Note: the PDK is modified. The flow below ran on ASAP7 with modified .lib files, in which the cells' delays, pin capacitances and power were randomly rescaled. The results are therefore not those of the original ASAP7. The other PDK files (.lef, .gds, wire RC) are unchanged.

--- src/rtl/memory_game_pkg.sv ---
// Shared types, LFSR constants and defaults for the memory-game round sequencer.
package memory_game_pkg;

  typedef enum logic [2:0] {
    IDLE,
    GEN,
    SHOW_ON,
    SHOW_OFF,
    INPUT,
    JUDGE,
    DONE
  } state_t;

  // Fibonacci x^16+x^14+x^13+x^11+1, right-shifting: feedback from bits 0,2,3,5
  localparam int unsigned      LFSR_W        = 16;
  localparam logic [LFSR_W-1:0] LFSR_TAP_MASK = 16'h002D;
  localparam logic [LFSR_W-1:0] DEF_SEED      = 16'hACE1;

  localparam int unsigned DEF_N_BUTTONS   = 8;
  localparam int unsigned DEF_MAX_LEN     = 16;
  localparam int unsigned DEF_N_ROUNDS    = 10;
  localparam int unsigned DEF_SHOW_CYC    = 100;
  localparam int unsigned DEF_GAP_CYC     = 50;
  localparam int unsigned DEF_TIMEOUT_CYC = 5000;

  function automatic int unsigned clamp_len(input int unsigned v, input int unsigned max_len);
    if (v == 0) return 1;
    if (v > max_len) return max_len;
    return v;
  endfunction

endpackage

--- src/rtl/memory_lfsr.sv ---
// 16-bit Fibonacci LFSR with reseed and step enables; exposes its low OUT_W bits.
module memory_lfsr
  import memory_game_pkg::*;
#(
  parameter logic [LFSR_W-1:0] SEED  = DEF_SEED,
  parameter int unsigned       OUT_W = 3
) (
  input  logic             clk,
  input  logic             rst,
  input  logic             load,
  input  logic             step,
  output logic [OUT_W-1:0] sym
);

  logic [LFSR_W-1:0] state_q;

  always_ff @(posedge clk or posedge rst) begin
    if (rst)       state_q <= SEED;
    else if (load) state_q <= SEED;
    else if (step) state_q <= {^(state_q & LFSR_TAP_MASK), state_q[LFSR_W-1:1]};
  end

  assign sym = state_q[OUT_W-1:0];

endmodule

--- src/rtl/memory_round_ctrl.sv ---
// Round sequencer for the LED/button memory game: generate, show, collect, judge.
// Optional input-phase timeout is built when MEMORY_TIMEOUT_EN is defined.
module memory_round_ctrl
  import memory_game_pkg::*;
#(
  parameter int unsigned       N_BUTTONS   = DEF_N_BUTTONS,
  parameter int unsigned       MAX_LEN     = DEF_MAX_LEN,
  parameter int unsigned       N_ROUNDS    = DEF_N_ROUNDS,
  parameter int unsigned       SHOW_CYC    = DEF_SHOW_CYC,
  parameter int unsigned       GAP_CYC     = DEF_GAP_CYC,
  parameter logic [LFSR_W-1:0] SEED        = DEF_SEED,
  parameter int unsigned       TIMEOUT_CYC = DEF_TIMEOUT_CYC,
  localparam int unsigned      SYM_W       = $clog2(N_BUTTONS),
  localparam int unsigned      LEN_W       = $clog2(MAX_LEN + 1),
  localparam int unsigned      CNT_W       = $clog2(N_ROUNDS + 1)
) (
  input  logic                 clk,
  input  logic                 rst,
  input  logic                 start,
  input  logic [LEN_W-1:0]     seq_len,
  input  logic [N_BUTTONS-1:0] btn,
  output logic [N_BUTTONS-1:0] led,
  output logic                 busy,
  output logic                 input_phase,
  output logic [CNT_W-1:0]     round_cnt,
  output logic [CNT_W-1:0]     score,
  output logic                 round_done,
  output logic                 round_win,
  output logic                 game_done
);

  localparam int unsigned IDX_W    = (MAX_LEN > 1) ? $clog2(MAX_LEN) : 1;
  localparam int unsigned SHOW_MAX = (SHOW_CYC > GAP_CYC) ? SHOW_CYC : GAP_CYC;
`ifdef MEMORY_TIMEOUT_EN
  localparam int unsigned TMR_MAX  = (SHOW_MAX > TIMEOUT_CYC) ? SHOW_MAX : TIMEOUT_CYC;
`else
  localparam int unsigned TMR_MAX  = SHOW_MAX;
`endif
  localparam int unsigned TMR_W    = $clog2(TMR_MAX + 1);

  if (SEED == '0 || TIMEOUT_CYC == 0) begin : g_bad_param
    $error("memory_round_ctrl: SEED and TIMEOUT_CYC must be non-zero");
  end

  state_t               state, state_n;
  logic [IDX_W-1:0]     idx, idx_n;
  logic [LEN_W-1:0]     len, len_n;
  logic [TMR_W-1:0]     tmr, tmr_n;
  logic                 win, win_n;
  logic [CNT_W-1:0]     cnt_n, score_n;
  logic                 game_done_n, busy_n, input_phase_n, round_done_n, round_win_n;
  logic [N_BUTTONS-1:0] btn_q, press, want, led_n;
  logic [SYM_W-1:0]     pat [MAX_LEN];
  logic [SYM_W-1:0]     lfsr_sym, show_sym;
  logic                 pat_we, lfsr_step, last;

  memory_lfsr #(.SEED(SEED), .OUT_W(SYM_W)) u_lfsr (
    .clk  (clk),
    .rst  (rst),
    .load (1'b0),
    .step (lfsr_step),
    .sym  (lfsr_sym)
  );

  assign press = btn & ~btn_q;
  assign want  = N_BUTTONS'(1) << pat[idx];
  assign last  = (LEN_W'(idx) == len - LEN_W'(1));

  // Forward the symbol being written so a one-symbol round lights the right LED.
  assign show_sym = (pat_we && idx == idx_n) ? lfsr_sym : pat[idx_n];

  // Next-state and next-output logic
  always_comb begin
    state_n     = state;
    idx_n       = idx;
    len_n       = len;
    tmr_n       = tmr;
    win_n       = win;
    cnt_n       = round_cnt;
    score_n     = score;
    game_done_n = game_done;
    pat_we      = 1'b0;
    lfsr_step   = 1'b0;

    case (state)
      IDLE, DONE: begin
        if (start) begin
          len_n       = LEN_W'(clamp_len(32'(seq_len), MAX_LEN));
          cnt_n       = '0;
          score_n     = '0;
          game_done_n = 1'b0;
          win_n       = 1'b0;
          idx_n       = '0;
          state_n     = GEN;
        end
      end
      GEN: begin
        pat_we    = 1'b1;
        lfsr_step = 1'b1;
        if (last) begin
          idx_n   = '0;
          tmr_n   = '0;
          state_n = SHOW_ON;
        end else begin
          idx_n = idx + IDX_W'(1);
        end
      end
      SHOW_ON: begin
        if (tmr == TMR_W'(SHOW_CYC - 1)) begin
          tmr_n   = '0;
          state_n = SHOW_OFF;
        end else begin
          tmr_n = tmr + TMR_W'(1);
        end
      end
      SHOW_OFF: begin
        if (tmr == TMR_W'(GAP_CYC - 1)) begin
          tmr_n = '0;
          if (last) begin
            idx_n   = '0;
            state_n = INPUT;
          end else begin
            idx_n   = idx + IDX_W'(1);
            state_n = SHOW_ON;
          end
        end else begin
          tmr_n = tmr + TMR_W'(1);
        end
      end
      INPUT: begin
        if (press != '0) begin
          if (press == want) begin
            tmr_n = '0;
            if (last) begin
              win_n   = 1'b1;
              state_n = JUDGE;
            end else begin
              idx_n = idx + IDX_W'(1);
            end
          end else begin
            win_n   = 1'b0;
            state_n = JUDGE;
          end
        end
`ifdef MEMORY_TIMEOUT_EN
        else if (tmr == TMR_W'(TIMEOUT_CYC - 1)) begin
          win_n   = 1'b0;
          state_n = JUDGE;
        end else begin
          tmr_n = tmr + TMR_W'(1);
        end
`endif
      end
      JUDGE: begin
        cnt_n = (round_cnt == CNT_W'(N_ROUNDS)) ? round_cnt : round_cnt + CNT_W'(1);
        if (win && score != CNT_W'(N_ROUNDS)) score_n = score + CNT_W'(1);
        if (32'(round_cnt) + 32'd1 >= N_ROUNDS) begin
          game_done_n = 1'b1;
          state_n     = DONE;
        end else begin
          idx_n   = '0;
          state_n = GEN;
        end
      end
      default: state_n = IDLE;
    endcase

    busy_n        = !(state_n == IDLE || state_n == DONE);
    input_phase_n = (state_n == INPUT);
    round_done_n  = (state_n == JUDGE);
    round_win_n   = (state_n == JUDGE) && win_n;
    led_n         = (state_n == SHOW_ON) ? (N_BUTTONS'(1) << show_sym) : '0;
  end

  always_ff @(posedge clk or posedge rst) begin
    if (rst) begin
      state       <= IDLE;
      idx         <= '0;
      len         <= '0;
      tmr         <= '0;
      win         <= 1'b0;
      btn_q       <= '0;
      round_cnt   <= '0;
      score       <= '0;
      game_done   <= 1'b0;
      busy        <= 1'b0;
      input_phase <= 1'b0;
      round_done  <= 1'b0;
      round_win   <= 1'b0;
      led         <= '0;
    end else begin
      state       <= state_n;
      idx         <= idx_n;
      len         <= len_n;
      tmr         <= tmr_n;
      win         <= win_n;
      btn_q       <= btn;
      round_cnt   <= cnt_n;
      score       <= score_n;
      game_done   <= game_done_n;
      busy        <= busy_n;
      input_phase <= input_phase_n;
      round_done  <= round_done_n;
      round_win   <= round_win_n;
      led         <= led_n;
    end
  end

  // Pattern store
  always_ff @(posedge clk or posedge rst) begin
    if (rst) begin
      for (int i = 0; i < int'(MAX_LEN); i++) pat[i] <= '0;
    end else if (pat_we) begin
      pat[idx] <= lfsr_sym;
    end
  end

endmodule
--- config.mk ---
export PLATFORM = asap7
export DESIGN_NAME = memory_round_ctrl
export DESIGN_NICKNAME = d
export VERILOG_FILES = /design/src/rtl/memory_game_pkg.sv /design/src/rtl/memory_lfsr.sv /design/src/rtl/memory_round_ctrl.sv
export SDC_FILE = /design/constraint.sdc
export NUM_CORES = 1
export LEC_CHECK = 0
export ABC_AREA = 1
export BUFFER_PORTS_ARGS = -buffer_cell BUFx2_ASAP7_75t_R
export CAP_MARGIN = 20
export CORE_MARGIN = 2
export CORE_UTILIZATION = 38
export CORNER = TC
export CTS_BUF_LIST = BUFx4_ASAP7_75t_R
export DETAILED_ROUTE_END_ITERATION = 16
export SYNTH_ARGS = -nofsm -noshare
export SYNTH_HDL_FRONTEND = slang
export SYNTH_SLANG_ARGS = --single-unit
export TC_NLDM_LIB_FILES = /design/modified/asap7sc7p5t_AO_RVT_TT_nldm_211120.lib /design/modified/asap7sc7p5t_INVBUF_RVT_TT_nldm_220122.lib /design/modified/asap7sc7p5t_OA_RVT_TT_nldm_211120.lib /design/modified/asap7sc7p5t_SIMPLE_RVT_TT_nldm_211120.lib /design/modified/asap7sc7p5t_SEQ_RVT_TT_nldm_220123.lib
--- constraint.sdc ---
# times in ps, capacitances in fF
create_clock -name clk -period 380 [get_ports clk]
set_input_delay 57 -clock clk [delete_from_list [all_inputs] [get_ports clk]]
set_output_delay 57 -clock clk [all_outputs]
set_load 2 [all_outputs]
--- asap7_excerpts/config.mk ---
# Excerpt of asap7/config.mk
# The design's config.mk overrides what is set with ?=.
export DONT_USE_CELLS          = *x1p*_ASAP7* *xp*_ASAP7*
export DONT_USE_CELLS          += SDF* ICG*
export PLACE_DENSITY ?= 0.60
export MIN_ROUTING_LAYER       ?= M2
export MIN_CLK_ROUTING_LAYER   ?= M4
export MAX_ROUTING_LAYER       ?= M7
--- asap7_excerpts/tech.lef ---
# Excerpt of asap7/lef/asap7_tech_1x_201209.lef
LAYER M1
  TYPE ROUTING ;
  DIRECTION VERTICAL ;
  PITCH 0.036 ;
  WIDTH 0.018 ;
END M1
LAYER M2
  TYPE ROUTING ;
  DIRECTION HORIZONTAL ;
  WIDTH 0.018 ;
  PITCH 0.045 0.036 ;
END M2
LAYER M3
  TYPE ROUTING ;
  DIRECTION VERTICAL ;
  PITCH 0.036 ;
  WIDTH 0.018 ;
END M3
LAYER M4
  TYPE ROUTING ;
  DIRECTION HORIZONTAL ;
  PITCH 0.048 ;
  WIDTH 0.024 ;
END M4
LAYER M5
  TYPE ROUTING ;
  DIRECTION VERTICAL ;
  PITCH 0.048 ;
  WIDTH 0.024 ;
END M5
LAYER M6
  TYPE ROUTING ;
  DIRECTION HORIZONTAL ;
  PITCH 0.064 ;
  WIDTH 0.032 ;
END M6
LAYER M7
  TYPE ROUTING ;
  DIRECTION VERTICAL ;
  PITCH 0.064 ;
  WIDTH 0.032 ;
  TYPE ROUTING ;
  DIRECTION VERTICAL ;
END M7
# Excerpt of asap7/lef/asap7sc7p5t_28_R_1x_220121a.lef
SITE asap7sc7p5t
  CLASS CORE ;
  SIZE 0.054 BY 0.270 ;
END asap7sc7p5t
--- asap7_excerpts/setRC.tcl ---
# Excerpt of asap7/setRC.tcl
# Resistance in kohm and capacitance in fF, per um of wire. Final timing uses extracted values instead.
set_layer_rc -layer M2 -resistance 4.62311E-02 -capacitance 1.84542E-01
set_layer_rc -layer M3 -resistance 3.63251E-02 -capacitance 1.53955E-01
set_layer_rc -layer M4 -resistance 2.03083E-02 -capacitance 1.89434E-01
set_layer_rc -layer M5 -resistance 1.93005E-02 -capacitance 1.71593E-01
set_layer_rc -layer M6 -resistance 1.18619E-02 -capacitance 1.76146E-01
set_layer_rc -layer M7 -resistance 1.25311E-02 -capacitance 1.47030E-01
set_wire_rc -signal -resistance 3.23151E-02 -capacitance 1.73323E-01
set_wire_rc -clock -resistance 5.13971E-02 -capacitance 1.44549E-01
--- asap7_excerpts/modified/cells.lib ---
/* modified .lib: these are not the original PDK's values */
/* Excerpt of the modified library that the flow read. Cells: for some kinds of gate, the type with
   the most total area after synthesis of the first run. Some cells of the worst setup path after
   synthesis of the first run are included. Some of that path's arcs have their delay table, with
   only the index points near the path's slews and loads. Where several tables fit an arc's edges,
   the slowest sets its delay; tables that set no delay on this path are left out. Further tables
   are examples, with their first few index points only. All files have the units and conditions of
   the first. Other cells, attributes and tables are omitted. */
/* /design/modified/asap7sc7p5t_AO_RVT_TT_nldm_211120.lib (modified) */
library (asap7sc7p5t_AO_RVT_TT_nldm_211120) {
  delay_model : table_lookup;
  capacitive_load_unit (1,ff);
  leakage_power_unit : "1pW";
  time_unit : "1ps";
  voltage_unit : "1V";
  nom_voltage : 0.7;
  lu_table_template (delay_template_7x7_x1) {
    variable_1 : input_net_transition;
    variable_2 : total_output_net_capacitance;
  }
  cell (AO21x1_ASAP7_75t_R) {
    area : 0.08748;
    leakage_power () {
      value : 175.933;
    }
    pin (Y) {
      direction : output;
      function : "(A1 * A2) + (B)";
      timing () {
        related_pin : "A1";
        timing_sense : positive_unate;
        timing_type : combinational;
        cell_rise (delay_template_7x7_x1) {
          index_1 ("5, 10");
          index_2 ("0.72, 1.44");
          values ( \
            "12.7897, 15.2999", \
            "13.6395, 16.1486" \
          );
        }
      }
    }
    pin (A1) {
      direction : input;
      capacitance : 0.728393;
    }
    pin (A2) {
      direction : input;
      capacitance : 0.746726;
    }
    pin (B) {
      direction : input;
      capacitance : 0.747665;
    }
  }
}
/* /design/modified/asap7sc7p5t_INVBUF_RVT_TT_nldm_220122.lib (modified) */
library (asap7sc7p5t_INVBUF_RVT_TT_nldm_211120) {
  lu_table_template (delay_template_7x7_x1) {
    variable_1 : input_net_transition;
    variable_2 : total_output_net_capacitance;
  }
  cell (BUFx12f_ASAP7_75t_R) {
    area : 0.26244;
    pin (Y) {
      direction : output;
      function : "A";
      timing () {
        related_pin : "A";
        timing_sense : positive_unate;
        timing_type : combinational;
        cell_fall (delay_template_7x7_x1) {
          index_1 ("10, 20, 40, 80");
          index_2 ("5.76, 11.52, 23.04");
          values ( \
            "18.3026, 20.6932, 24.6898", \
            "21.8387, 24.2205, 28.1894", \
            "27.8647, 30.3251, 34.4037", \
            "36.1157, 38.777, 43.039" \
          );
        }
      }
    }
    pin (A) {
      direction : input;
      capacitance : 3.02232;
    }
  }
  cell (BUFx2_ASAP7_75t_R) {
    area : 0.0729;
    leakage_power () {
      value : 353.343;
    }
    pin (Y) {
      direction : output;
      function : "A";
    }
    pin (A) {
      direction : input;
      capacitance : 0.68922;
    }
  }
  cell (INVx1_ASAP7_75t_R) {
    area : 0.04374;
    leakage_power () {
      value : 104.876;
    }
    pin (Y) {
      direction : output;
      function : "!A";
      timing () {
        related_pin : "A";
        timing_sense : negative_unate;
        timing_type : combinational;
        cell_fall (delay_template_7x7_x1) {
          index_1 ("10, 20, 40");
          index_2 ("0.72, 1.44, 2.88");
          values ( \
            "5.70763, 7.5181, 10.9792", \
            "7.47851, 9.89698, 13.6173", \
            "9.81906, 13.1887, 18.1916" \
          );
        }
      }
    }
    pin (A) {
      direction : input;
      capacitance : 0.743914;
    }
  }
}
/* /design/modified/asap7sc7p5t_OA_RVT_TT_nldm_211120.lib (modified) */
library (asap7sc7p5t_OA_RVT_TT_nldm_211120) {
  lu_table_template (delay_template_7x7_x1) {
    variable_1 : input_net_transition;
    variable_2 : total_output_net_capacitance;
  }
  cell (OAI21x1_ASAP7_75t_R) {
    area : 0.11664;
    leakage_power () {
      value : 260.558;
    }
    pin (Y) {
      direction : output;
      function : "(!A1 * !A2) + (!B)";
      timing () {
        related_pin : "A2";
        timing_sense : negative_unate;
        timing_type : combinational;
        cell_fall (delay_template_7x7_x1) {
          index_1 ("10, 20");
          index_2 ("0.72, 1.44");
          values ( \
            "6.13075, 7.54279", \
            "7.4498, 9.04373" \
          );
        }
      }
    }
    pin (A1) {
      direction : input;
      capacitance : 1.14577;
    }
    pin (A2) {
      direction : input;
      capacitance : 0.981072;
    }
    pin (B) {
      direction : input;
      capacitance : 1.28821;
    }
  }
}
/* /design/modified/asap7sc7p5t_SIMPLE_RVT_TT_nldm_211120.lib (modified) */
library (asap7sc7p5t_SIMPLE_RVT_TT_nldm_211120) {
  lu_table_template (delay_template_7x7_x1) {
    variable_1 : input_net_transition;
    variable_2 : total_output_net_capacitance;
  }
  power_lut_template (power_template_7x7_x1) {
    variable_1 : input_transition_time;
    variable_2 : total_output_net_capacitance;
  }
  cell (AND2x2_ASAP7_75t_R) {
    area : 0.08748;
    leakage_power () {
      value : 332.525;
    }
    pin (Y) {
      direction : output;
      function : "(A * B)";
      internal_power () {
        related_pin : "B";
        rise_power (power_template_7x7_x1) {
          index_1 ("5, 10, 20");
          index_2 ("1.44, 2.88, 5.76");
          values ( \
            "0.12607, 0.131777, 0.137622", \
            "0.123635, 0.12928, 0.135258", \
            "0.119249, 0.122525, 0.127738" \
          );
        }
      }
    }
    pin (A) {
      direction : input;
      capacitance : 0.439827;
    }
    pin (B) {
      direction : input;
      capacitance : 0.478953;
    }
  }
  cell (AND3x1_ASAP7_75t_R) {
    area : 0.08748;
    pin (Y) {
      direction : output;
      function : "(A * B * C)";
      timing () {
        related_pin : "A";
        timing_sense : positive_unate;
        timing_type : combinational;
        cell_rise (delay_template_7x7_x1) {
          index_1 ("10, 20");
          index_2 ("1.44, 2.88");
          values ( \
            "16.2172, 20.0538", \
            "17.8708, 21.7452" \
          );
        }
      }
    }
    pin (A) {
      direction : input;
      capacitance : 0.536677;
    }
    pin (B) {
      direction : input;
      capacitance : 0.503244;
    }
    pin (C) {
      direction : input;
      capacitance : 0.502584;
    }
  }
  cell (NAND2x2_ASAP7_75t_R) {
    area : 0.1458;
    pin (Y) {
      direction : output;
      function : "(!A) + (!B)";
      timing () {
        related_pin : "A";
        timing_sense : negative_unate;
        timing_type : combinational;
        cell_fall (delay_template_7x7_x1) {
          index_1 ("5, 10");
          index_2 ("11.52, 23.04, 46.08");
          values ( \
            "13.8637, 24.2773, 45.0928", \
            "14.7221, 25.1503, 45.9744" \
          );
        }
      }
    }
    pin (A) {
      direction : input;
      capacitance : 1.80673;
    }
    pin (B) {
      direction : input;
      capacitance : 1.91715;
    }
  }
  cell (NAND3x1_ASAP7_75t_R) {
    area : 0.16038;
    leakage_power () {
      value : 149.742;
    }
    pin (Y) {
      direction : output;
      function : "(!A) + (!B) + (!C)";
      internal_power () {
        related_pin : "C";
        rise_power (power_template_7x7_x1) {
          index_1 ("5, 10, 20");
          index_2 ("0.72, 1.44, 2.88");
          values ( \
            "0.422908, 0.422866, 0.422476", \
            "0.414909, 0.416904, 0.41771", \
            "0.410434, 0.408453, 0.411088" \
          );
        }
      }
    }
    pin (A) {
      direction : input;
      capacitance : 1.21597;
    }
    pin (B) {
      direction : input;
      capacitance : 1.18471;
    }
    pin (C) {
      direction : input;
      capacitance : 1.13552;
    }
  }
  cell (NOR2x1_ASAP7_75t_R) {
    area : 0.08748;
    leakage_power () {
      value : 187.924;
    }
    pin (Y) {
      direction : output;
      function : "(!A * !B)";
      timing () {
        related_pin : "B";
        timing_sense : negative_unate;
        timing_type : combinational;
        cell_rise (delay_template_7x7_x1) {
          index_1 ("10, 20");
          index_2 ("0.72, 1.44");
          values ( \
            "8.35357, 10.9473", \
            "10.559, 13.6097" \
          );
        }
      }
    }
    pin (A) {
      direction : input;
      capacitance : 1.16158;
    }
    pin (B) {
      direction : input;
      capacitance : 1.17993;
    }
  }
  cell (OR3x1_ASAP7_75t_R) {
    area : 0.08748;
    leakage_power () {
      value : 122.495;
    }
    pin (Y) {
      direction : output;
      function : "(A) + (B) + (C)";
      timing () {
        related_pin : "C";
        timing_sense : positive_unate;
        timing_type : combinational;
        cell_fall (delay_template_7x7_x1) {
          index_1 ("10, 20");
          index_2 ("0.72, 1.44, 2.88");
          values ( \
            "18.0259, 20.2559, 23.945", \
            "19.3208, 21.5477, 25.2215" \
          );
        }
      }
    }
    pin (A) {
      direction : input;
      capacitance : 0.573764;
    }
    pin (B) {
      direction : input;
      capacitance : 0.53647;
    }
    pin (C) {
      direction : input;
      capacitance : 0.536748;
    }
  }
  cell (TIEHIx1_ASAP7_75t_R) {
    area : 0.04374;
    leakage_power () {
      value : 1.35032;
    }
    pin (H) {
      direction : output;
      function : "1";
    }
  }
  cell (XOR2x1_ASAP7_75t_R) {
    area : 0.17496;
    pin (Y) {
      direction : output;
      function : "(A * !B) + (!A * B)";
      timing () {
        related_pin : "A";
        timing_sense : positive_unate;
        timing_type : combinational;
        when : "!B";
        cell_rise (delay_template_7x7_x1) {
          index_1 ("10, 20");
          index_2 ("0.72, 1.44, 2.88");
          values ( \
            "13.0406, 15.1734, 19.238", \
            "15.2587, 17.3702, 21.421" \
          );
        }
      }
    }
    pin (A) {
      direction : input;
      capacitance : 1.3671;
    }
    pin (B) {
      direction : input;
      capacitance : 1.37032;
    }
  }
  cell (XOR2x2_ASAP7_75t_R) {
    area : 0.16038;
    leakage_power () {
      value : 303.905;
    }
    pin (Y) {
      direction : output;
      function : "(A * !B) + (!A * B)";
    }
    pin (A) {
      direction : input;
      capacitance : 0.828753;
    }
    pin (B) {
      direction : input;
      capacitance : 0.874828;
    }
  }
}
/* /design/modified/asap7sc7p5t_SEQ_RVT_TT_nldm_220123.lib (modified) */
library (asap7sc7p5t_SEQ_RVT_TT_nldm_220123) {
  lu_table_template (delay_template_7x7) {
    variable_1 : input_net_transition;
    variable_2 : total_output_net_capacitance;
  }
  power_lut_template (passive_power_template_7x1) {
    variable_1 : input_transition_time;
  }
  cell (DFFASRHQNx1_ASAP7_75t_R) {
    area : 0.37908;
    leakage_power () {
      value : 623.279;
    }
    pin (QN) {
      direction : output;
      function : "IQN";
      timing () {
        related_pin : "CLK";
        timing_sense : non_unate;
        timing_type : rising_edge;
        cell_fall (delay_template_7x7) {
          index_1 ("5, 10");
          index_2 ("1.44, 2.88, 5.76");
          values ( \
            "37.2051, 43.0183, 51.613", \
            "38.3091, 44.1251, 52.7197" \
          );
        }
      }
    }
    pin (CLK) {
      direction : input;
      capacitance : 0.421238;
      internal_power () {
        when : "(!D * !RESETN * !SETN * !QN)";
        rise_power (passive_power_template_7x1) {
          index_1 ("5, 10");
          values ( \
            "0.261674, 0.258826" \
          );
        }
      }
    }
    pin (D) {
      direction : input;
      capacitance : 0.511128;
    }
    pin (RESETN) {
      direction : input;
      capacitance : 0.673209;
    }
    pin (SETN) {
      direction : input;
      capacitance : 0.9823;
    }
    ff (IQN,IQNN) {
      clear : "!SETN";
      clocked_on : "CLK";
      next_state : "!D";
      preset : "!RESETN";
    }
  }
}
The following results are with the modified .lib, not the original.
======== After elaboration in Yosys (flattened, before gate mapping) ========
Cells that the tools add are included.
cells by class
  $add $sub $neg .......................... 6
  $lt $le $gt $ge ......................... 5
  equality and inequality tests ........... 24
  shift operators ......................... 2
  multiplexer cells ....................... 60
  bitwise operators ....................... 4
  reductions and logical operators ........ 19
operator list
  kind                   count
  $bwmux W48             1
  $mux W3                15
  $mux W4                10
  $mux W7                5
  $pmux W7 S4            1
  $bmux W3 S4            2
  $pmux W4 S5            1
  $eq A3 B3 Y1 const B   6
  $pmux W3 S6            1
  $pmux W4 S2            2
  $reduce_xor A16 Y1     1
  $shl A1 B3 Y8 const A  2
  $mux W1                15
  $mux W5                3
  $ne A2 B2 Y1 const B   7
  $add A4 B1 Y4 const B  3
  $demux W3 S4           1
  $ge A5 B5 Y1 const B   2
  $not A4 Y5             2
  $eq A3 B2 Y1 const B   3
  $reduce_and A3 Y1      3
  $and A8 B8 Y8          1
  $eq A8 B8 Y1           1
  $mux W8                1
  other kinds (26)       31
word-level totals
  bits in registers ....................... 113
  input bits .............................. 16
  logic and storage cells ................. 151

======== Depth between registers and ports, before layout ========
Gate-level depths: netlist of the first run.
  depth after elaboration ................. 16
  depth in mapped cells ................... 27
  depth with buffers taken out ............ 23

======== Modules after synthesis ========
Synthesis of the first run repeated with hierarchy kept, for this count alone.
unflattened totals
  cells, all modules ...................... 879
  area, all modules ....................... 115.080 um^2
modules (own cells, without submodules)
  module             times used  cells an instance  area each (um^2)
  memory_round_ctrl  1           813                103.985
  memory_lfsr        1           66                 11.095

======== Least setup slack after synthesis of the first run ========
Ideal clock, no wire load.
  path type ............................... reg-to-reg
  from .................................... register idx[0]
  to ...................................... register led[1]
  setup time .............................. 12.1 ps
  arrival time ............................ 356.5 ps
  setup slack ............................. 11.4 ps
  stages on the path, launching flop included .. 25
  buffers on the path ..................... 4
  path through ............................ DFFASRHQNx1 > BUFx12f > BUFx6f > OR3x1 > NAND3x1 > AND2x2 > NAND2x2 > NAND3x1 > XOR2x1 > AND2x2 > NAND2x1 > OAI21x1 > INVx1 > OAI21x1 > AND3x1 > BUFx6f > BUFx12f > OAI21x1 > OAI21x1 > OAI21x1 > NOR2x1 > OAI21x1 > INVx2 > NAND2x1 > NOR2x1
on the way
  word-level cells in the longest chain between the ends .. 16
  elaborated cells between the ends (all ways) .. 33
ends and longest elaborated chain
  element                                     RTL line                  source
  start, declared                             memory_round_ctrl.sv:46   logic [IDX_W-1:0] idx, idx_n;
  start signal, assigned                      memory_round_ctrl.sv:193  idx <= idx_n;
  $not A4 Y5 (not written as such)            memory_round_ctrl.sv:66   assign want = N_BUTTONS'(1) << pat[idx];
  $bmux W3 S4                                 memory_round_ctrl.sv:66
  $mux W3 (not written as such) (2 in a row)  memory_round_ctrl.sv:66
  $shl A1 B3 Y8                               memory_round_ctrl.sv:66
  $eq A8 B8 Y1                                memory_round_ctrl.sv:132  if (press == want) begin
  $mux W4                                     memory_round_ctrl.sv:132
  $mux W4                                     memory_round_ctrl.sv:131  if (press != '0) begin
  $pmux W4 S5                                 memory_round_ctrl.sv:85   case (state)
  $not A4 Y5 (not written as such)            memory_round_ctrl.sv:70   assign show_sym = (pat_we && idx == idx_n) ? lfsr_sym : pat[idx_n];
  $bmux W3 S4                                 memory_round_ctrl.sv:70
  $mux W3 (not written as such) (2 in a row)  memory_round_ctrl.sv:70
  $mux W3                                     memory_round_ctrl.sv:70
  $shl A1 B3 Y8                               memory_round_ctrl.sv:172  led_n = (state_n == SHOW_ON) ? (N_BUTTONS'(1) << show_sym) : '0;
  $mux W8 *                                   memory_round_ctrl.sv:172
  net led_n[1]                                memory_round_ctrl.sv:52   logic [N_BUTTONS-1:0] btn_q, press, want, led_n;
  end signal, assigned                        memory_round_ctrl.sv:205  led <= led_n;
  end, declared                               memory_round_ctrl.sv:22   output logic [N_BUTTONS-1:0] led,
The timed path passes the listed nets; every way through them passes the cells marked *. The select of a mux whose other input is x is not followed.
A chain may end at the register's enable or synchronous reset.

======== Final worst setup path of the first run ========
  from .................................... register idx[0]
  to ...................................... register led[7]
The elaborated chain is that of the path after synthesis.

======== Cells and area after synthesis of the first run, for the excerpt's cell types ========
cells by type
  library cell      count  area of all instances (um^2)
  DFFASRHQNx1       113    42.836
  NAND3x1           68     10.906
  AND2x2            93     8.136
  AO21x1            77     6.736
  INVx1             146    6.386
  OAI21x1           52     6.065
  NOR2x1            48     4.199
  AND3x1            46     4.024
  OR3x1             26     2.274
  BUFx2             22     1.604
  BUFx12f           6      1.575
  XOR2x2            9      1.443
  NAND2x2           6      0.875
  XOR2x1            2      0.350
  TIEHIx1           1      0.044
  other types (23)  173    17.671
  all cells         888    115.124

======== Slew, load and delay along the worst setup path after synthesis of the first run ========
Ideal clock, no wire load.
launch
  path type ............................... reg-to-reg
  launch clock arrival .................... 0.0 ps
arcs
  library cell  timing arc  edge in and out  slew at the input (ps)  load (fF)  cell delay (ps)
  DFFASRHQNx1   CLK->QN     rise->fall       0.0                     3.02       42.3
  BUFx12f       A->Y        fall->fall       25.0                    14.19      26.7
  BUFx6f        A->Y        fall->fall       14.4                    9.18       24.0
  OR3x1         C->Y        fall->fall       15.3                    1.08       19.8
  NAND3x1       C->Y        fall->rise       9.0                     0.44       9.1
  AND2x2        A->Y        rise->rise       10.5                    1.81       13.1
  NAND2x2       A->Y        rise->fall       8.0                     12.02      14.8
  NAND3x1       A->Y        fall->rise       25.5                    1.37       12.2
  XOR2x1        A->Y        rise->rise       15.6                    1.41       16.3
  AND2x2        B->Y        rise->rise       14.3                    0.93       12.7
  NAND2x1       A->Y        rise->fall       5.8                     2.80       8.6
  OAI21x1       A1->Y       fall->rise       12.8                    0.74       8.6
  INVx1         A->Y        rise->fall       10.3                    1.13       6.8
  OAI21x1       A1->Y       fall->rise       7.7                     2.48       12.1
  AND3x1        A->Y        rise->rise       19.3                    1.55       18.1
  BUFx6f        A->Y        rise->rise       11.9                    6.52       20.2
  BUFx12f       A->Y        rise->rise       14.0                    11.96      21.2
  OAI21x1       B->Y        rise->fall       14.5                    0.98       7.9
  OAI21x1       A2->Y       fall->rise       8.8                     0.98       8.3
  OAI21x1       A2->Y       rise->fall       11.1                    1.18       7.2
  NOR2x1        B->Y        fall->rise       12.8                    1.15       10.6
  OAI21x1       A1->Y       rise->fall       13.5                    3.26       11.4
  INVx2         A->Y        fall->rise       17.0                    1.86       8.3
  NAND2x1       B->Y        rise->fall       9.4                     2.35       8.0
  NOR2x1        B->Y        fall->rise       12.2                    0.51       8.1
at the end point
  arrival time ............................ 356.5 ps
  data required time ...................... 367.9 ps
  setup slack ............................. 11.4 ps

The following results are with the modified .lib, not the original.
==> results.yml, run 1 <==
sta:
  final-setup-viol-count: 8
  max_freq_mhz: 2542
  worstMarginPinSlew_ps: 133.2
  slew_viol_final: 0
  worst_slack_ps: -13.43
  maxSlewHeadroom_pct: 58.38
  clock_skew_ps: 7.109
  period_needed_ps: 393.4
  tns_ps: -99.37
  period_share_pct: 103.5
  holdWs_ps: 7.106
  hold_viol: 0
  grt_setup_unrepaired: "yes"
grt:
  grt.m4_usage_pct: 1.845
  grt_util_m3_pct: 13.60
  grt_pass1_wl_um: 3909
  top_usage_layer: "M2"
  grt_max_degree: 35
  grt_usage_pct: 6.736
  grt_pass1_vias: 7459
  m2_usage_pct: 15.85
  grt_overflow: 0
layout:
  syn_to_final_growth_pct: 16.21
  insertedDiodeCount: 0
  fill_cells: 1576
  nNetsFinal: 1113
  fin_util_pct: 45.37
  regArea_um2: 42.84
  multi_input_area_um2: 61.69
  design_area_um2: 133.8
  fin_cells: 1236
  drive_above_1_share_pct: 28.11
routing:
  dr_total_vias: 8046
  route.detailed.drc: 0
  drt-wirelength-per-cell_um: 2.008
  first_pass_iters: 4
  avgViaCountPerCell: 6.510
  drtIter0Drc: 163
  wl_um: 2482
  antenna_left: 0
setup_path:
  worstSetupPathType: "reg2reg"
  reg2reg_setup_slack_ps: -13
  cp_data_arrival_time_ps: 468
  critPathLaunchType: "flop"
  critPathMaxFanout: 8
  r2r_start: "idx[0]$_DFF_PP0_"
  cp.required_ps: 454
  reg2regPathDepth: 25
  timing.rr.end: "led[7]$_DFF_PP0_"
  end_kind: "flop"
pwr:
  p_leak_nw: 246.4
  powerDensity_nw_per_um2: 3369
  ir_drop_mv: 1.781
synthesis:
  netlist_instances: 888
  syn_area_per_cell_um2: 0.1296
  synth_comb_area_leader: "simple AND/OR/NAND/NOR gates"
  synth_flop_cell: "DFFASRHQNx1"
  ys_types: 38
  synth-xor-area-share_pct: 1.976
  synth_compound_area_share_pct: 14.64
  synthesis.area_um2: 115.1
  ys_async_sr_fraction_pct: 100.0
  yosys_warnings: 1
  synthAdderAreaFrac_pct: 0
  ys_ff_latch: 113
  seq_area_frac_synth_pct: 37.21
  synth-simple-area-share_pct: 35.80
die:
  core_um2: 294.9
  std_cell_rows: 63
  start_util_pct: 39.04
  die_h_um: 21.41
  dieArea_um2: 458.2
  die_x_um: 21.41
  ios: 37
status:
  outcome: "finished, violations left"
  violations: "setup timing"
job:
  drv_cap: 0
clock_tree:
  htree_levels: 4
  clock_latency_ps: 82
  cts_buffers: 17
  cts_tree: "built"
  clk_pin_slew_ps: 25
  clock-sinks: 113
  clock-root-buffer: "BUFx4"
  clk_path_buf_depth: 2
hold_path:
  holdPathStages: 3
  hp-class: "in2reg"
  holdPathEnd: "len[4]$_DFFE_PP0P_"
  hp-start: "seq_len[4]"
placed_design:
  placed_area_um2: 126.5
  dp.cells: 1169
  port-buffer-count: 36
  hpwl_um: 1852
  gp_congestion: 0.5797
==> how the worst max path moves through the flow <==
stage                                 from          endpoint  slack [ps]  cells after the start
after global routing      idx[0]$_DFF_PP0_  led[5]$_DFF_PP0_         -28                     25
after CTS                 idx[1]$_DFF_PP0_  led[7]$_DFF_PP0_         -10                     24
final                     idx[0]$_DFF_PP0_  led[7]$_DFF_PP0_         -13                     25
after global placement    idx[0]$_DFF_PP0_  led[1]$_DFF_PP0_         -29                     23
after detailed placement  idx[0]$_DFF_PP0_  led[1]$_DFF_PP0_         -35                     23
after floorplan           idx[0]$_DFF_PP0_  led[1]$_DFF_PP0_          11                     24
==> area by class of cell <==
type / instances / area share [%]
well taps: 126 / 2.746
inverters: 152 / 5.187
tie cells: 113 / 3.694
multi-input cells: 581 / 46.11
clock buffers: 17 / 1.297
flip-flops and latches: 113 / 32.02
clock inverters: 15 / 0.8391
repair inverters: 1 / 0.04359
repair buffers: 118 / 8.065
==> where the power goes <==
group / switching, mW / leakage (nW) / internal (mW)
combinational: 0.0225 / 202 / 0.00756
clock: 0.152 / 7.72 / 0.0623
sequential: 0.000265 / 37.1 / 0.206
total: 0.175 / 246 / 0.276
==> worst max-delay path, cell delays in order, from the launching register on <==
cell         delay [ps]
DFFASRHQNx1          46
BUFx3                28
BUFx6f               22
NAND3x1              11
AND3x1               15
NAND2x1               6
AND2x4               12
NAND2x2              17
INVx4                13
NAND3x1              10
NAND2x1               5
AND2x2               14
NAND2x2               9
OAI21x1               8
NAND2x2              10
NAND2x2               7
NAND3x2              22
BUFx6f               31
NAND2x2               6
NAND3x1               8
AND3x1               15
NOR2x1               10
OAI21x1              14
INVx1                11
NAND2x2              13
NOR2x1                9
==> per-stage QoR <==
stage | power (mW) | setup WS (ps)
after floorplan | 0.2335 | 11.42
after global placement | 0.2390 | -29.18
after detailed placement | 0.2391 | -35.15
after CTS | 0.4549 | -9.781
after global routing | 0.4698 | -27.77
final | 0.4507 | -13.43
==> kinds of logic (layout without fill, tap and decap cells) <==
| group | Yosys count | count (layout) |
|---|---|---|
| flip-flops | 113 | 113 |
| other | 1 | 113 |
| AO/OA/AOI/OAI | 165 | 165 |
| buffers and inverters | 194 | 303 |
| AND/OR/NAND/NOR | 401 | 402 |
| XOR/XNOR | 14 | 14 |
==> registers in the layout, indices dropped and copies added, names as in the netlist <==
register,cells
game_done,1
idx,4
round_done,1
led,8
win,1
tmr,7
btn_q,8
input_phase,1
busy,1
round_cnt,4
round_win,1
state,3
score,4
u_lfsr.state_q,16
pat,48
len,5
==> what timing repair did <==
action | CTS | global route
hold buffers | 19 | 1
gates cloned | 8 | 0
gates resized for setup | 35 | 2
setup endpoints to repair | 8 | 8
pin swaps | 44 | 11
hold endpoints to repair | 11 | 1
setup buffers | 6 | 1
==> cell usage in the layout, fill, tap and decap left out, drive strengths merged, types with 7 or more instances in the layout <==
| cell | Yosys | routed |
|---|---|---|
| INV | 152 | 168 |
| AND3 | 46 | 46 |
| AND2 | 100 | 100 |
| OR3 | 26 | 26 |
| NOR2 | 49 | 49 |
| XOR2 | 11 | 11 |
| AO22 | 7 | 7 |
| DFFASRHQN | 113 | 113 |
| NAND2 | 100 | 101 |
| NAND3 | 69 | 69 |
| OA21 | 19 | 19 |
| OAI21 | 52 | 52 |
| BUF | 42 | 135 |
| TIEHI | 1 | 113 |
| AO21 | 77 | 77 |
==> cell usage after synthesis, types with 3 or more instances <==
cell type	n	share of area (%)
BUFx12f	6	1.4
DFFASRHQNx1	113	37
XOR2x2	9	1.3
AO22x1	7	0.80
INVx1	146	5.5
XNOR2x2	3	0.42
AND4x1	3	0.27
NAND2x1	94	7.1
OR2x2	3	0.23
BUFx2	22	1.4
AOI21x1	6	0.61
NAND3x1	68	9.5
AND3x1	46	3.5
AND2x4	7	0.89
NOR2x1	48	3.6
OAI21x1	52	5.3
BUFx6f	10	1.3
AO21x1	77	5.9
NAND2x2	6	0.76
OA21x2	19	1.7
BUFx3	4	0.30
AND2x2	93	7.1
OR3x1	26	2.0
==> metal layers <==
metal / routed length [um] / vias up / part of all wire (%)
M1: - / 3118 / -
M2: 1016 / 4559 / 41
M6: 0 / 0 / 0
M5: 38 / 0 / 1.5
M7: 0 / - / 0
M3: 1247 / 329 / 50
M4: 179 / 40 / 7.2
Note: power is estimated with default switching activity, not from simulation.
==> run 2, diff against run 1 <==
--- a/config.mk
+++ b/config.mk
@@ -5,7 +5,6 @@
 export SDC_FILE = /design/constraint.sdc
 export NUM_CORES = 1
 export LEC_CHECK = 0
-export ABC_AREA = 1
 export BUFFER_PORTS_ARGS = -buffer_cell BUFx2_ASAP7_75t_R
 export CAP_MARGIN = 20
 export CORE_MARGIN = 2
The following results are with the modified .lib, not the original.
==> run 2 against run 1 <==
  * The flow still finishes with violations (setup timing)
  * Core utilization is essentially flat
  * Clock-buffer cell count is the same
  * Power rose to 4.8 times the previous value
  * Design area decreased by 3.7%
  * Non-clock buffer count increased by 13
  * Wire length rose by 2.8%
  * Flip-flop and latch count unchanged
  * Die area down 3.2%
  * Sequential power rose to 2.8 times the previous value
  * Cell count down 7.3%
  * Critical path depth shrank 8
  * Largest cell class unchanged
  * Largest power group is now combinational logic
==> results.yml, run 2 <==
routing:
  drt-wirelength-per-cell_um: 2.226
  route.detailed.drc: 0
  first_pass_iters: 4
  dr_total_vias: 8249
  antenna_left: 0
  m2_length_um: 1031
  wl_m4_um: 216
  highest_layer: "M5"
  avgViaCountPerCell: 7.198
  drtIter0Drc: 311
  m3_length_um: 1251
  wl_um: 2551
layout:
  top_register: "pat"
  largestRegisters: "pat x48, u_lfsr.state_q x16"
  multi_input_area_um2: 59.05
  syn_to_final_growth_pct: 16.52
  nNetsFinal: 1025
  fill_cells: 1491
  largest_reg_flops: 48
  drive_above_1_share_pct: 35.23
  layout_common_cells: "113 x DFFASRHQNx1, 113 x TIEHIx1, 83 x INVx1"
  regArea_um2: 42.84
  insertedDiodeCount: 0
  fin_cells: 1146
clock_tree:
  htree_levels: 4
  clk_path_buf_depth: 2
  clock_latency_ps: 83
  cts_tree: "built"
  clk_pin_slew_ps: 26
  cts_buffers: 17
  clock-sinks: 113
  clock-root-buffer: "BUFx4"
synthesis:
  ys_types: 46
  post-synth-top-count-cell: "DFFASRHQNx1"
  seq_area_frac_synth_pct: 38.72
  syn_area_per_cell_um2: 0.1398
  yosys.area.top_type: "DFFASRHQNx1"
  netlist_instances: 791
  ys_ff_latch: 113
  synthesis.area_um2: 110.6
  synth_flop_cell: "DFFASRHQNx1"
  ys_async_sr_fraction_pct: 100.0
  synth_commonest_cells: "113 x DFFASRHQNx1, 86 x INVx1, 82 x NAND2x1, 61 x AND2x2, 58 x OA21x2"
  yosys_warnings: 1
  synth_area_leaders: "DFFASRHQNx1 39%, NAND2x1 6.5%, OA21x2 5.4%"
  synth_top_area_share_pct: 38.72
job:
  drv_cap: 0
setup_path:
  slowest_stage: "DFFASRHQNx1"
  cp.required_ps: 448
  cp_data_arrival_time_ps: 506
  end_kind: "flop"
  critPathMaxFanout: 37
  cp_cell_sequence: "BUFx6f, INVx8, AOI211x1, OA33x2, NAND2x1, AO21x1, AOI221x1, AO221x1, OA21x2, NOR2x2, AND2x6, CKINVDCx10, OA21x2, AO221x1, OA211x2, AOI221x1, AND3x2"
  critPathLaunchType: "flop"
  slowest_delay_ps: 48
  worstSetupPathType: "reg2reg"
sta:
  period_needed_ps: 438.7
  clock_skew_ps: 7.393
  final-setup-viol-count: 8
  worstMarginPinSlew_ps: 134.0
  period_share_pct: 115.4
  slew_viol_final: 0
  worst_slack_ps: -58.66
  grt_setup_unrepaired: "yes"
  max_freq_mhz: 2280
  hold_viol: 0
  maxSlewHeadroom_pct: 58.12
pwr:
  powerDensity_nw_per_um2: 16630
  ir_drop_mv: 4.292
  p_leak_nw: 189.1
placed_design:
  hpwl_um: 1888
  dp.cells: 1091
  gp_congestion: 0.5767
  port-buffer-count: 36
  place_ws_ps: -58.10
grt:
  grt_pass1_vias: 7288
  grt_pass1_wl_um: 3934
  grt_max_degree: 52
  grt_overflow: 0
  grt_usage_pct: 7.047
die:
  ios: 37
  dieArea_um2: 443.6
  start_util_pct: 38.97
  core_um2: 283.8
  die_h_um: 21.06
  die_x_um: 21.06
  std_cell_rows: 62
status:
  violations: "setup timing"
  outcome: "finished, violations left"
hold_path:
  hp-class: "in2async"
## run 2: kinds of logic (layout without fill, tap and decap cells)
group,count (synthesis),in the layout,share of synthesized area [%]
other,1,113,0.03954
AOI/OAI and AO/OA,249,249,27.86
buffers and inverters,132,251,7.869
xor gates and xnor gates,15,15,2.175
and+or+nand+nor,281,281,23.33
DFF,113,113,38.72
## run 2: final timing paths
kind / startpoint / to / slack [ps] / depth (start not counted)
max: idx[0]$_DFF_PP0_ / led[5]$_DFF_PP0_ / -59 / 17
min: rst / score[2]$_DFFE_PP0P_ / 3 / 2
max reg2reg: idx[0]$_DFF_PP0_ / led[5]$_DFF_PP0_ / -59 / 17
min reg2reg: u_lfsr.state_q[4]$_DFFE_PP0P_ / u_lfsr.state_q[4]$_DFFE_PP0P_ / 37 / 1
max in group asynchronous: rst / idx[1]$_DFF_PP0_ / 266 / 3
min in group clk: btn[3] / btn_q[3]$_DFF_PP0_ / 5 / 2
## run 2: layout make-up
| class | count | area share, % |
|---|---|---|
| Tie cell | 113 | 3.835 |
| Timing Repair Buffer | 131 | 8.654 |
| Multi-Input combinational cell | 545 | 45.81 |
| Tap cell | 124 | 2.805 |
| Clock inverter | 15 | 0.9729 |
| Sequential cell | 113 | 33.24 |
| Clock buffer | 17 | 1.346 |
| Inverter | 88 | 3.337 |
## run 2: where the power goes
| part | internal, mW | switching, mW | leakage, nW | total [mW] |
|---|---|---|---|---|
| registers | 0.453 | 0.125 | 41.3 | 0.578 |
| clock network | 0.0641 | 0.164 | 8.19 | 0.228 |
| logic | 0.476 | 0.861 | 140 | 1.34 |
| total | 0.992 | 1.15 | 189 | 2.14 |
## run 2: worst max-delay path: cells and delay by family, from the launching register on
kind,cells,cell delay [ps]
compound gates,10,234
buf+inv,3,57
flops,1,48
simple gates,4,63
## run 2: timing repair
item                                    CTS  global route
setup buffers                             2             0
endpoints found under the setup margin    8             8
gates resized for setup                   5             0
pin swaps                                 5             0
endpoints found under the hold margin    13             2
hold buffers                             18             3
## run 2: stage by stage
step           instance area (um^2)  setup TNS [ps]  utilization (%)  hold WS [ps]  total power [mW]
3_5_place_dp                  123.9          -446.7            43.65         37.62             1.904
2_1_floorplan                 115.5          -380.7                -         36.38             1.695
6_report                      128.9          -455.8            45.41         2.914             2.143
4_1_cts                       128.7          -381.2            45.33       0.04914             2.141
5_1_grt                       128.9          -525.8            45.41        0.3350             2.234
3_3_place_gp                  123.9          -398.3            43.65         37.15             1.899
## run 2: routing by layer
metal	vias to the layer above	GRT usage, %
M7	-	0
M6	0	0
M5	0	1.665
M4	55	1.627
M3	458	14.01
M2	4636	16.95
M1	3100	-
